$ cat src/rtl/baccarat_round_ctrl.sv
// rtl/baccarat_round_ctrl.sv - punto-banco round sequencer (optional auto-step: BACCARAT_AUTO_STEP_EN)
module baccarat_round_ctrl #(
    parameter int STEP_CYCLES = 4
) (
    input  logic       clk,
    input  logic       rst,
    input  logic       step,
    input  logic [3:0] pscore,
    input  logic [3:0] dscore,
    input  logic [3:0] pcard3_val,
    output logic [2:0] load_pcard,
    output logic [2:0] load_dcard,
    output logic       clr_hands,
    output logic       player_win,
    output logic       dealer_win,
    output logic       done
);

    typedef enum logic [3:0] {
        S_WAIT_P1 = 4'd0,
        S_WAIT_D1 = 4'd1,
        S_WAIT_P2 = 4'd2,
        S_WAIT_D2 = 4'd3,
        S_DECIDE  = 4'd4,
        S_WAIT_D3 = 4'd5,
        S_SETTLE1 = 4'd6,
        S_SETTLE2 = 4'd7,
        S_DONE    = 4'd8
    } state_t;

    if (STEP_CYCLES < 3) begin : g_step_cycles_check
        $error("STEP_CYCLES must be at least 3");
    end

    state_t     state;
    state_t     state_nxt;
    logic [2:0] lp_nxt;
    logic [2:0] ld_nxt;
    logic       clr_nxt;
    logic       step_src;
    logic       strobe_any;
    logic       accept;
    logic       natural;
    logic       bank_draw;
    logic [3:0] p_eff;
    logic [3:0] d_eff;

`ifdef BACCARAT_AUTO_STEP_EN
    localparam int CNT_W = (STEP_CYCLES > 1) ? $clog2(STEP_CYCLES) : 1;
    localparam logic [CNT_W-1:0] CNT_LAST = CNT_W'(STEP_CYCLES - 1);

    logic [CNT_W-1:0] step_cnt;
    logic             unused_step;

    assign unused_step = step;

    // Free-running divider producing one internal step per STEP_CYCLES clocks
    always_ff @(posedge clk) begin
        if (rst) begin
            step_cnt <= '0;
        end else if (step_cnt == CNT_LAST) begin
            step_cnt <= '0;
        end else begin
            step_cnt <= step_cnt + 1'b1;
        end
    end

    assign step_src = (step_cnt == CNT_LAST);
`else
    assign step_src = step;
`endif

    // A datapath score above 9 is a fault; clamp so the decisions stay sane
    assign p_eff = (pscore > 4'd9) ? 4'd9 : pscore;
    assign d_eff = (dscore > 4'd9) ? 4'd9 : dscore;

    // Holdoff: while a load/clear strobe is in flight the scores are stale
    assign strobe_any = (|load_pcard) | (|load_dcard) | clr_hands;
    assign accept     = step_src & ~strobe_any;
    assign natural    = (p_eff >= 4'd8) || (d_eff >= 4'd8);

    // Banker third-card tableau given the player's third card value
    always_comb begin
        bank_draw = 1'b0;
        case (d_eff)
            4'd0, 4'd1, 4'd2: bank_draw = 1'b1;
            4'd3:    bank_draw = (pcard3_val != 4'd8);
            4'd4:    bank_draw = (pcard3_val >= 4'd2) && (pcard3_val <= 4'd7);
            4'd5:    bank_draw = (pcard3_val >= 4'd4) && (pcard3_val <= 4'd7);
            4'd6:    bank_draw = (pcard3_val == 4'd6) || (pcard3_val == 4'd7);
            default: bank_draw = 1'b0;
        endcase
    end

    // State register
    always_ff @(posedge clk) begin
        if (rst) begin
            state <= S_WAIT_P1;
        end else begin
            state <= state_nxt;
        end
    end

    // Next-state logic: deals advance on accepted steps, settle runs on its own
    always_comb begin
        state_nxt = state;
        case (state)
            S_WAIT_P1: if (accept) state_nxt = S_WAIT_D1;
            S_WAIT_D1: if (accept) state_nxt = S_WAIT_P2;
            S_WAIT_P2: if (accept) state_nxt = S_WAIT_D2;
            S_WAIT_D2: if (accept) state_nxt = S_DECIDE;
            S_DECIDE: begin
                if (accept) begin
                    if (!natural && (p_eff <= 4'd5)) begin
                        state_nxt = S_WAIT_D3;
                    end else begin
                        state_nxt = S_SETTLE1;
                    end
                end
            end
            S_WAIT_D3: if (accept) state_nxt = S_SETTLE1;
            S_SETTLE1: state_nxt = S_SETTLE2;
            S_SETTLE2: state_nxt = S_DONE;
            S_DONE:    if (accept) state_nxt = S_WAIT_P1;
            default:   state_nxt = S_WAIT_P1;
        endcase
    end

    // Strobe selection for the cycle after an accepted step
    always_comb begin
        lp_nxt  = 3'b000;
        ld_nxt  = 3'b000;
        clr_nxt = 1'b0;
        if (accept) begin
            case (state)
                S_WAIT_P1: lp_nxt = 3'b001;
                S_WAIT_D1: ld_nxt = 3'b001;
                S_WAIT_P2: lp_nxt = 3'b010;
                S_WAIT_D2: ld_nxt = 3'b010;
                S_DECIDE: begin
                    if (!natural) begin
                        if (p_eff <= 4'd5) begin
                            lp_nxt = 3'b100;
                        end else if (d_eff <= 4'd5) begin
                            ld_nxt = 3'b100;
                        end
                    end
                end
                S_WAIT_D3: if (bank_draw) ld_nxt = 3'b100;
                S_DONE:    clr_nxt = 1'b1;
                default:   ;
            endcase
        end
    end

    // Registered strobes and result latch; result clears together with clr_hands
    always_ff @(posedge clk) begin
        if (rst) begin
            load_pcard <= 3'b000;
            load_dcard <= 3'b000;
            clr_hands  <= 1'b0;
            done       <= 1'b0;
            player_win <= 1'b0;
            dealer_win <= 1'b0;
        end else begin
            load_pcard <= lp_nxt;
            load_dcard <= ld_nxt;
            clr_hands  <= clr_nxt;
            if (state == S_SETTLE2) begin
                done       <= 1'b1;
                player_win <= (p_eff >= d_eff);
                dealer_win <= (d_eff >= p_eff);
            end else if (clr_nxt) begin
                done       <= 1'b0;
                player_win <= 1'b0;
                dealer_win <= 1'b0;
            end
        end
    end

endmodule

$ cat config.mk
export PLATFORM = asap7
export DESIGN_NAME = baccarat_round_ctrl
export DESIGN_NICKNAME = d
export VERILOG_FILES = /design/src/rtl/baccarat_round_ctrl.sv
export SDC_FILE = /design/constraint.sdc
export NUM_CORES = 1
export LEC_CHECK = 0
export BUFFER_PORTS_ARGS = -buffer_cell BUFx2_ASAP7_75t_R
export CORE_UTILIZATION = 53
export CORNER = WC
export CTS_BUF_LIST = BUFx16f_ASAP7_75t_R
export CTS_CLUSTER_SIZE = 12
export DETAILED_ROUTE_END_ITERATION = 16
export GPL_TIMING_DRIVEN = 0
export PLACE_DENSITY = 0.89
export SYNTH_ARGS = -nofsm -noshare
export SYNTH_HDL_FRONTEND = slang
export SYNTH_SLANG_ARGS = --single-unit
$ cat constraint.sdc
# times in ps, capacitances in fF
create_clock -name clk -period 451 [get_ports clk]
set_input_delay 45.1 -clock clk [delete_from_list [all_inputs] [get_ports clk]]
set_output_delay 45.1 -clock clk [all_outputs]
set_load 1 [all_outputs]
Word level (Yosys, flattened, before mapping)

Cells that the tools add are included.

Register bits after elaboration: 14
Output and inout bits: 10
Input bits: 15
Word-level logic and storage cells: 87

Bitwise operators: 5
Magnitude comparators: 11
Reduce and logical (&&, ||, !) cells: 14
Muxes and demuxes: 26
Eq/ne operators: 24

Operators with widths:

| kind                                                            | number |
|---|---|
| equality test 4 x 3 -> 1 bit (second input constant)            | 9 |
| 2-to-1 mux 4 bit                                                | 9 |
| one-hot mux 4 bit (9 select lines)                              | 1 |
| 2-to-1 mux 3 bit                                                | 6 |
| equality test 4 x 2 -> 1 bit (second input constant)            | 4 |
| != test 2 bit (second input constant)                           | 7 |
| less-or-equal comparator 4 x 3 -> 1 bit (second input constant) | 3 |
| one-hot mux 3 bit (4 select lines)                              | 1 |
| one-hot mux 3 bit (3 select lines)                              | 1 |
| OR reduction 3 bit                                              | 3 |
| equality test 4 x 1 -> 1 bit (second input constant)            | 2 |
| >= comparator 4 bit                                             | 2 |
| >= comparator 4 bit (second input constant)                     | 2 |
| > comparator 4 bit (second input constant)                      | 2 |
| zero test 4 bit                                                 | 2 |
| AND reduction 7 bit                                             | 1 |
| 2-to-1 mux 1 bit                                                | 6 |
| one-hot mux 1 bit (5 select lines)                              | 1 |
| equality test 4 bit (second input constant)                     | 1 |
| >= comparator 4 x 2 -> 1 bit (second input constant)            | 1 |
| >= comparator 4 x 3 -> 1 bit (second input constant)            | 1 |
| != test 4 bit (second input constant)                           | 1 |
| logical AND 1 bit                                               | 3 |
| logical OR 1 bit                                                | 2 |
| other kinds (7)                                                 | 9 |

Depth between registers and ports, before layout

Gate-level depths: netlist (run 1).

Word-level depth: 9
Mapped depth: 7
Mapped depth without buffers: 5

Least setup slack after synthesis (run 1)

Ideal clock, no wire load.

Path kind: register to register
Start point: register state[3]
End point: register player_win
Path buffers: 1
Data required time: 443.1 ps
Clock period less this slack: 366.5 ps
Data arrival time: 358.5 ps
Path slack: 84.5 ps
Library setup time: 7.9 ps
Stages on the path, launching flop included: 6
Cells stage by stage: DFFHQNx1 -> INVx1 -> OR4x2 -> AO32x1 -> OA211x2 -> BUFx6f

Longest elaborated chain between the ends: 4
Elaborated cells between the ends (all ways): 6
Classes of those cells: eq/ne: 2; mux: 3; reduce/logical: 1

RTL lines:

| element                             | line | source |
|---|---|---|
| from (decl)                         | 35   | `state_t state;` |
| from (signal assigned)              | 100  | `state <= state_nxt;` |
| equality test 4 bit                 | 135  | `case (state)` |
| 2-to-1 mux 1 bit                    | 135  |  |
| 2-to-1 mux 1 bit                    | 134  | `if (accept) begin` |
| nonzero test 2 bit (no source line) | -    |  |
| to (signal assigned)                | 171  | `player_win <= (p_eff >= d_eff);` |
| to (decl)                           | 14   | `output logic player_win,` |

Parallel ways exist; a longest one is shown, timed or not.
A chain may end at the register's enable or synchronous reset.

Final worst setup path (run 1)

Ends and elaborated chain as after synthesis.

==> reports/results.txt, run 1 <==
Mapped Area -> 13.2 um2
Top cells by count, synth -> INVx1, DFFHQNx1, OA21x2
Largest net degree at the start of global routing -> 11
Power per standard cell area -> 5660 nW/um2
Combinational share of power -> 16.9%
Slew Viols, Final -> 0
Share of layout cells above drive strength 1 -> 41.7%
Chip height -> 6.98 um
Total global routing overflow -> 0
Nets@finish -> 155
Syn_area_per_cell -> 0.117 um2
Fmax -> 2.54 GHz
Lkg Pwr -> 230 nW
First-pass GRT wire length -> 422 um
GRT Resource Usage Total -> 6.53%
Row Count -> 18
Synth top area cells -> DFFHQNx1, OA21x2, INVx1, AND3x1, OA211x2
Ys Warns -> 1
Total CTS buffers -> 3
HP Class -> in2reg
Wirelength per Cell -> 1.39 um
Post-synth cell types -> 26
Final Util -> 70.8%
Final WL -> 243 um
Ys async rst share -> 0%
Area Overhead vs Synth -> 28.5%
Int Power -> 0.0748 mW
Worst-Skew Late Latency -> 49 ps
WP data arrival -> 440 ps
Nature of the critical path endpoint -> flop
Final antenna-violating net count -> 0
Sequential share of the synthesized area -> 31.0%
Most common cell in the netlist -> INVx1
Die width -> 6.98 um
Post-Syn Nets -> 127
Clock-pin slew on the worst setup and hold paths -> 13 ps
Clock Tree Root -> BUFx16f
Critical-path maximum fanout -> 8
Die footprint -> 48.7 um2
# setup viols final -> 0
Fin Clk Skew -> 1.67 ps
Final HPWL DP -> 193 um
Seq pwr share -> 32.3%
CP required -> 497 ps
CP cell instances -> INVx1 > OR4x2 > AO32x1 > OA211x2 > BUFx6f
CP max-delay cell -> DFFHQNx1
Vias in the first global route -> 1078
TritonRoute pass-1 iters -> 3
Initial Util -> 55.1%
Initial DRC count -> 34
Cts hold-fix bufs -> 0
Outcome -> complete, no violations
Routed vias -> 1085
Period utilization -> 87.4%
Switching power share of the total -> 21.5%
Clk pwr share -> 50.8%
Worst path max stage delay -> 110 ps
Final number of hold-violating endpoints -> 0
Period minus WS final -> 394 ps
Psw -> 0.0206 mW
Worst Tran Pin Value -> 95.2 ps
CTS Buffer Depth -> 2
Dpl ws -> 63.8 ps
Number of fill cells in the layout -> 135
Share of the synthesized area in the top cell type -> 31.0%
GPL Wtd Cong -> 0.477
Post-CTS sizing -> 0
Worst setup margin -> 56.6 ps
Input/output buffers -> 23
Crit Path Class -> reg2reg
Post-synthesis register bit count -> 14
Post-CTS Setup Repair Bufs -> 0
Cell count after synthesis -> 112
H-tree Lvls -> 1
Drc violations -> 0
Yosys top cell by area -> DFFHQNx1
CTS sink cnt -> 14
VDD IR max -> 5310 uV
ANT cells -> 0
Total of max-cap violations -> 0
Drt via density -> 6.20
Core Area -> 23.9 um2
Setup tns final -> 0 ps
Max transition margin -> 70.3%
CTS tree -> built
RSZ-0062 raised after global routing -> no
Startpoint types -> flop
IO Count -> 25
Main flop type after synthesis -> DFFHQNx1
metal layers:
layer  up-vias  routed length, um  global-route usage [%]
M1         447                  -                       -
M3          54                128                    14.3
M6           0                  0                       0
M7           -                  0                       0
M5           0                 12                    2.70
M2         569                 84                    12.3
M4          15                 18                    2.38
stage by stage:
stage,power [mW],cells,hold slack [ps],cell area (um2)
global route,0.0976,175,22.3,16.9
CTS,0.0954,175,21.5,16.9
global placement,0.0472,171,71.2,15.9
floorplan,0.0435,112,40.0,13.2
finish,0.0956,175,22.0,16.9
detailed placement,0.0475,171,71.5,15.9
flip-flops by register name, summed over array words and instances, names as in the netlist:
name        count
player_win      1
clr_hands       1
dealer_win      1
load_pcard      3
state           4
load_dcard      3
done            1
worst max-delay path: cells and delay by family, from the launching register on:
| kind | cells | cell delay (ps) |
|---|---|---|
| AND/OR/NAND/NOR | 1 | 92 |
| AO/OA/AOI/OAI | 2 | 106 |
| flip-flops | 1 | 110 |
| buffers and inverters | 2 | 81 |
layout by cell type, fill, tap and decap left out, types with 3 or more instances in the layout:
| cell | n |
|---|---|
| AND3x1 | 9 |
| DFFHQNx1 | 14 |
| NAND2x1 | 4 |
| AND4x1 | 5 |
| INVx1 | 21 |
| OA211x2 | 6 |
| OR4x2 | 3 |
| BUFx2 | 25 |
| AO21x1 | 7 |
| BUFx16f | 3 |
| OAI21x1 | 5 |
| OR3x1 | 4 |
| OA21x2 | 10 |
| NOR2x1 | 4 |
worst paths after layout:
| path | startpoint | end | slack (ps) | depth (start not counted) |
|---|---|---|---|---|
| worst min-delay path | rst | done | 22 | 2 |
| worst max-delay path | state[3] | player_win | 57 | 5 |
| worst min register to register | done | done | 103 | 2 |
| worst max register to register | state[3] | player_win | 57 | 5 |
power by group through the flow:
stage               combinational [mW]  clock (mW)  sequential (mW)
detailed placement              0.0160           0           0.0315
CTS                             0.0161      0.0484           0.0309
global placement                0.0157           0           0.0315
finish                          0.0161      0.0486           0.0309
floorplan                       0.0121           0           0.0315
global route                    0.0170      0.0497           0.0309
cell families (layout without fill, tap and decap cells):
| group | after synthesis | after routing | synth area share [%] |
|---|---|---|---|
| simple gates | 37 | 37 | 26.8 |
| buf+inv | 27 | 54 | 13.1 |
| flops | 14 | 14 | 31.0 |
| compound gates | 32 | 32 | 26.6 |
| xor+xnor | 2 | 2 | 2.44 |
layout make-up:
type	count	area [um2]	area share, %
plain buffers	5	0.700	4.14
clock buffers	3	0.962	5.69
clock inverters	1	0.0583	0.345
inverters	22	1.02	6.04
multi-input cells	71	7.35	43.5
flip-flops and latches	14	4.08	24.2
well taps	36	1.05	6.21
repair buffers	23	1.68	9.92
Power figures use the tool's default switching activity.
==> run 2: changes to the inputs <==
--- a/config.mk
+++ b/config.mk
@@ -13,6 +13,7 @@
 export DETAILED_ROUTE_END_ITERATION = 16
 export GPL_TIMING_DRIVEN = 0
 export PLACE_DENSITY = 0.89
+export REMOVE_ABC_BUFFERS = 1
 export SYNTH_ARGS = -nofsm -noshare
 export SYNTH_HDL_FRONTEND = slang
 export SYNTH_SLANG_ARGS = --single-unit
==> run 2 against run 1 <==
Sequential power increased by 3%. Routed wire length shrank 0.41%. Cell area decreased by 4.1%. Clock power is 3% lower. Via count down 6.0%. Utilization fell by 2.9 points. Final cell count decreased by 2.9%. Clock-buffer cell count unchanged. Global-route usage about the same. Setup slack improved by 10 ps. Combinational power shrank 12%. Largest power group unchanged.
==> reports/results.txt, run 2 (synthesized netlist as in run 1, its figures left out) <==
Setup tns final -> 0 ps (unchanged)
Die width -> 6.98 um (unchanged)
CP cell instances -> AND3x2 > AND4x2 > INVx1 > AO32x1 > OA211x2
Drt via density -> 6.00 (-3.2%)
Most frequent cells in the layout -> BUFx2, INVx1, DFFHQNx1, OA21x2, AND3x1
Area Overhead vs Synth -> 23.3%
Core Area -> 23.9 um2 (unchanged)
Total global routing overflow -> 0 (unchanged)
Final Util -> 67.9% (-2.9 points)
Input/output buffers -> 24 (+4.3%)
ANT cells -> 0 (unchanged)
Number of fill cells in the layout -> 138 (+2.2%)
Largest registers -> state (4), load_dcard (3), load_pcard (3)
Final number of hold-violating endpoints -> 0 (unchanged)
First-pass GRT wire length -> 417 um (-1.2%)
Final HPWL DP -> 194 um (+0.52%)
Post-CTS Setup Repair Bufs -> 0 (unchanged)
Startpoint types -> flop
Drc violations -> 0 (unchanged)
M4 wire len -> 13 um (-28%)
GRT Resource Usage Total -> 6.55% (+0.016 points)
CTS tree -> built
Register name with the most flops -> state
Final antenna-violating net count -> 0 (unchanged)
H-tree Lvls -> 1 (unchanged)
CTS Buffer Depth -> 2 (unchanged)
Wirelength per Cell -> 1.42 um (+2.5%)
M2 WL -> 93 um (+11%)
Period minus WS final -> 384 ps (-9.99 ps)
RSZ-0062 raised after global routing -> no
Most common cell after layout, fill and taps aside -> BUFx2
Slew Viols, Final -> 0 (unchanged)
Post-CTS sizing -> 0 (unchanged)
Worst Tran Pin Value -> 138 ps (+42.7 ps)
WP data arrival -> 426 ps (-14 ps)
Clock Tree Root -> BUFx16f
Fin Clk Skew -> 1.39 ps (-0.278 ps)
Max reg flops -> 4 (unchanged)
Max transition margin -> 56.9% (-13 points)
Share of layout cells above drive strength 1 -> 39.6% (-2.2 points)
TritonRoute pass-1 iters -> 3 (unchanged)
Clock-pin slew on the worst setup and hold paths -> 12 ps (about the same)
WL M3 -> 125 um (-2.3%)
Lkg Pwr -> 210 nW (-8.4%)
Chip height -> 6.98 um (unchanged)
Vias in the first global route -> 976 (-9.5%)
CTS sink cnt -> 14 (unchanged)
IO Count -> 25 (unchanged)
Initial DRC count -> 38 (+12%)
Final WL -> 242 um (-0.41%)
Worst path max stage delay -> 129 ps (+19 ps)
GPL Wtd Cong -> 0.503 (+5.5%)
HP Class -> in2reg
Initial Util -> 55.1% (unchanged)
Row Count -> 18 (unchanged)
Crit Path Class -> reg2reg
CP required -> 493 ps (-4 ps)
Nets@finish -> 151 (-2.6%)
Period utilization -> 85.2% (-2.2 points)
Power per standard cell area -> 5770 nW/um2 (+1.9%)
VDD IR max -> 3270 uV (-38%)
Total CTS buffers -> 3 (unchanged)
CP max-delay cell -> DFFHQNx1
CP Buf/Inv Count -> 1 (-1)
Worst-Skew Late Latency -> 48 ps (about the same)
Top delay family on crit path -> simple AND/OR/NAND/NOR gates
Cts hold-fix bufs -> 0 (unchanged)
# setup viols final -> 0 (unchanged)
Total of max-cap violations -> 0 (unchanged)
Fmax -> 2.60 GHz (+2.6%)
Die footprint -> 48.7 um2 (unchanged)
Outcome -> complete, no violations
Routed vias -> 1020 (-6.0%)
Nature of the critical path endpoint -> flop
Critical-path maximum fanout -> 11 (+3)
Largest net degree at the start of global routing -> 12 (+1)
==> run 2: cell types whose count changed in the layout (fill, tap and decap cells not counted), sizes merged <==
cell and delta:
BUF -4, INV -1
==> run 2: final timing paths <==
path / start / cells past startpoint / slack [ps] / endpoint
setup / recovery: state[0] / 5 / 67 / player_win
setup reg to reg: state[0] / 5 / 67 / player_win
hold reg to reg: done / 2 / 104 / done
hold / removal: rst / 2 / 19 / state[3]
==> run 2: power by group <==
group / switching, mW / internal, mW
clock network: 0.0114 / 0.0359
registers: 0.00140 / 0.0305
logic: 0.00691 / 0.00717
total: 0.0197 / 0.0735
==> run 2: stage by stage <==
stage / cell area, um2 / std cells / total power [mW] / setup slack, ps / hold WS (ps)
5_1_grt: 16.2 / 170 / 0.0955 / 56.5 / 20.4
4_1_cts: 16.2 / 170 / 0.0935 / 69.4 / 19.9
6_report: 16.2 / 170 / 0.0935 / 66.6 / 19.5
3_5_place_dp: 15.3 / 167 / 0.0466 / 69.5 / 71.8
2_1_floorplan: 12.5 / 107 / 0.0421 / 91.8 / 40.0
3_3_place_gp: 15.3 / 167 / 0.0462 / 74.2 / 71.9
==> run 2: layer usage <==
layer | track usage [%] | vias to the layer above | part of all wire, %
M1 | - | 438 | -
M2 | 13.2 | 536 | 38
M3 | 13.6 | 36 | 52
M4 | 1.70 | 10 | 5.4
M5 | 3.30 | 0 | 3.7
M6 | 0 | 0 | 0
M7 | 0 | - | 0
==> run 2: final cells by class <==
class / instances / area [um2] / area share, %
clock buffer: 3 / 0.962 / 5.94
tap: 36 / 1.05 / 6.47
multi-input combinational: 71 / 7.35 / 45.3
timing repair buffer: 24 / 1.75 / 10.8
inverter: 22 / 1.02 / 6.29
sequential: 14 / 4.08 / 25.2
==> run 3: changes to the inputs <==
--- a/config.mk
+++ b/config.mk
@@ -6,13 +6,15 @@
 export NUM_CORES = 1
 export LEC_CHECK = 0
 export BUFFER_PORTS_ARGS = -buffer_cell BUFx2_ASAP7_75t_R
-export CORE_UTILIZATION = 53
+export CAP_MARGIN = 20
+export CORE_ASPECT_RATIO = 0.5
+export CORE_UTILIZATION = 35
 export CORNER = WC
 export CTS_BUF_LIST = BUFx16f_ASAP7_75t_R
 export CTS_CLUSTER_SIZE = 12
 export DETAILED_ROUTE_END_ITERATION = 16
 export GPL_TIMING_DRIVEN = 0
-export PLACE_DENSITY = 0.89
+export PLACE_DENSITY = 0.67
 export REMOVE_ABC_BUFFERS = 1
 export SYNTH_ARGS = -nofsm -noshare
 export SYNTH_HDL_FRONTEND = slang
==> run 3 against run 2 <==
Maximum frequency is 0.50% lower. Critical path depth stayed put. Hold slack got worse by 0.51 ps. Clock power rose by 4%. Flip-flop and latch count stayed put. Setup slack worse by 1.9 ps. Die area up 39%. Critical path type unchanged. Clock skew up 0.45 ps. Final cell count fell by 2.9%. First-iteration DRC count fell by 82%. Total power is 1.7% higher. Combinational power barely moved.
==> reports/results.txt, run 3 (synthesized netlist as in run 1, its figures left out) <==
Cell depth of the worst flop-to-flop path -> 5 (unchanged)
Crit Path Class -> reg2reg
Final Non-Filler Cells -> 165 (-2.9%)
VDD IR max -> 1710 uV (-48%)
Period minus WS final -> 386 ps (+1.92 ps)
Input/output buffers -> 24 (unchanged)
Row Count -> 15 (-3)
Routed vias -> 1034 (+1.4%)
# setup viols final -> 0 (unchanged)
Chip height -> 6.33 um (-9.3%)
Fmax -> 2.59 GHz (-0.50%)
Placed cells -> 161 (-3.6%)
Cts hold-fix bufs -> 0 (unchanged)
Cell count of the worst hold path -> 2 (unchanged)
Top delay family on crit path -> simple AND/OR/NAND/NOR gates
H-tree Lvls -> 1 (unchanged)
Worst Tran Pin Value -> 135 ps (-3.00 ps)
Most frequent cells in the layout -> BUFx2, INVx1, DFFHQNx1, OA21x2, AND3x1
Fin Clk Skew -> 1.84 ps (+0.450 ps)
Max reg flops -> 4 (unchanged)
Worst Setup EP -> player_win
Total CTS buffers -> 3 (unchanged)
RSZ-0062 raised after global routing -> no
Nets@finish -> 151 (unchanged)
WP data arrival -> 428 ps (+2 ps)
Total of max-cap violations -> 0 (unchanged)
TritonRoute pass-1 iters -> 2 (-1)
HP Class -> in2reg
Area Overhead vs Synth -> 22.4%
GRT Resource Usage Total -> 4.51% (-2.0 points)
CTS tree -> built
Final antenna-violating net count -> 0 (unchanged)
Worst-Skew Late Latency -> 49 ps (about the same)
Vias in the first global route -> 994 (+1.8%)
Origin of the critical flop-to-flop path -> state[0]
Die footprint -> 67.6 um2 (+39%)
First-pass GRT wire length -> 399 um (-4.3%)
Worst setup path start -> state[0]
Slew Viols, Final -> 0 (unchanged)
Outcome -> complete, no violations
Total global routing overflow -> 0 (unchanged)
Drt via density -> 6.27 (+4.4%)
Post-CTS sizing -> 0 (unchanged)
Drc violations -> 0 (unchanged)
Largest registers -> state (4), load_dcard (3), load_pcard (3)
Final Util -> 46.0% (-22 points)
Power per standard cell area -> 5900 nW/um2 (+2.4%)
CP max-delay cell -> DFFHQNx1
CP Buf/Inv Count -> 1 (unchanged)
Critical-path maximum fanout -> 11 (unchanged)
Cell area after layout -> 16.1 um2 (-0.72%)
Area taken by multi-input logic gates -> 7.35 um2 (unchanged)
Final HPWL DP -> 187 um (-3.6%)
Worst reg2reg setup slack -> 65 ps (-2 ps)
CTS Buffer Depth -> 2 (unchanged)
Core Area -> 35.0 um2 (+47%)
CP cell instances -> AND3x2 > AND4x2 > INVx1 > AO32x1 > OA211x2
Register area -> 4.08 um2 (unchanged)
Hold WS -> 19.0 ps (-0.510 ps)
Final number of hold-violating endpoints -> 0 (unchanged)
Largest net degree at the start of global routing -> 12 (unchanged)
Max transition margin -> 57.8% (+0.94 points)
Worst path max stage delay -> 128 ps (about the same)
Initial DRC count -> 7 (-82%)
IO Count -> 25 (unchanged)
CP required -> 493 ps (about the same)
Wirelength per Cell -> 1.41 um (-1.2%)
Number of fill cells in the layout -> 192 (+39%)
GPL Wtd Cong -> 0.500 (-0.58%)
Initial Util -> 37.6% (-17 points)
Clock-pin slew on the worst setup and hold paths -> 13 ps (about the same)
Share of layout cells above drive strength 1 -> 40.0% (+0.45 points)
Die width -> 10.7 um (+53%)
Final WL -> 232 um (-4.1%)
WP depth -> 5 (unchanged)
Post-CTS Setup Repair Bufs -> 0 (unchanged)
R2r endpoint -> player_win
CTS sink cnt -> 14 (unchanged)
Nature of the critical path endpoint -> flop
Placed Area -> 15.1 um2 (-1.1%)
Startpoint types -> flop
Setup tns final -> 0 ps (unchanged)
ANT cells -> 0 (unchanged)
Clock Tree Root -> BUFx16f
Register name with the most flops -> state
Most common cell after layout, fill and taps aside -> BUFx2
Lkg Pwr -> 211 nW (+0.34%)
Period utilization -> 85.7% (+0.43 points)
[run 3: worst min path at each step]
| stage | from | to | slack, ps |
|---|---|---|---|
| floorplan | rst | done | 40 |
| global placement | rst | state[3] | 71 |
| detailed placement | rst | state[3] | 72 |
| CTS | rst | state[3] | 19 |
| global route | rst | state[3] | 18 |
| finish | rst | state[3] | 19 |
[run 3: cell type report]
| cell class | instances | area share (%) |
|---|---|---|
| multi-input combinational | 71 | 45.7 |
| clock inverter | 1 | 0.362 |
| timing repair buffer | 24 | 10.9 |
| sequential | 14 | 25.4 |
| clock buffer | 3 | 5.98 |
| tap | 30 | 5.43 |
| inverter | 22 | 6.34 |
[run 3: per-layer routing]
| layer | wire length [um] | GRT usage [%] | part of all wire (%) |
|---|---|---|---|
| M7 | 0 | 0 | 0 |
| M6 | 0 | 0 | 0 |
| M2 | 98 | 10.2 | 42 |
| M4 | 18 | 2.07 | 7.8 |
| M3 | 103 | 7.97 | 44 |
| M5 | 11 | 2.02 | 4.7 |
[run 3: through the flow]
stage | setup WS (ps) | power (mW)
3_5_place_dp | 68.1 | 0.0465
4_1_cts | 67.1 | 0.0952
6_report | 64.7 | 0.0950
5_1_grt | 54.2 | 0.0973
2_1_floorplan | 91.8 | 0.0421
3_3_place_gp | 69.8 | 0.0464
[run 3: power breakdown]
group / switching (mW) / internal (mW) / leakage (nW)
combinational: 0.00672 / 0.00716 / 153
clock: 0.0128 / 0.0363 / 21.9
sequential: 0.00138 / 0.0305 / 35.8
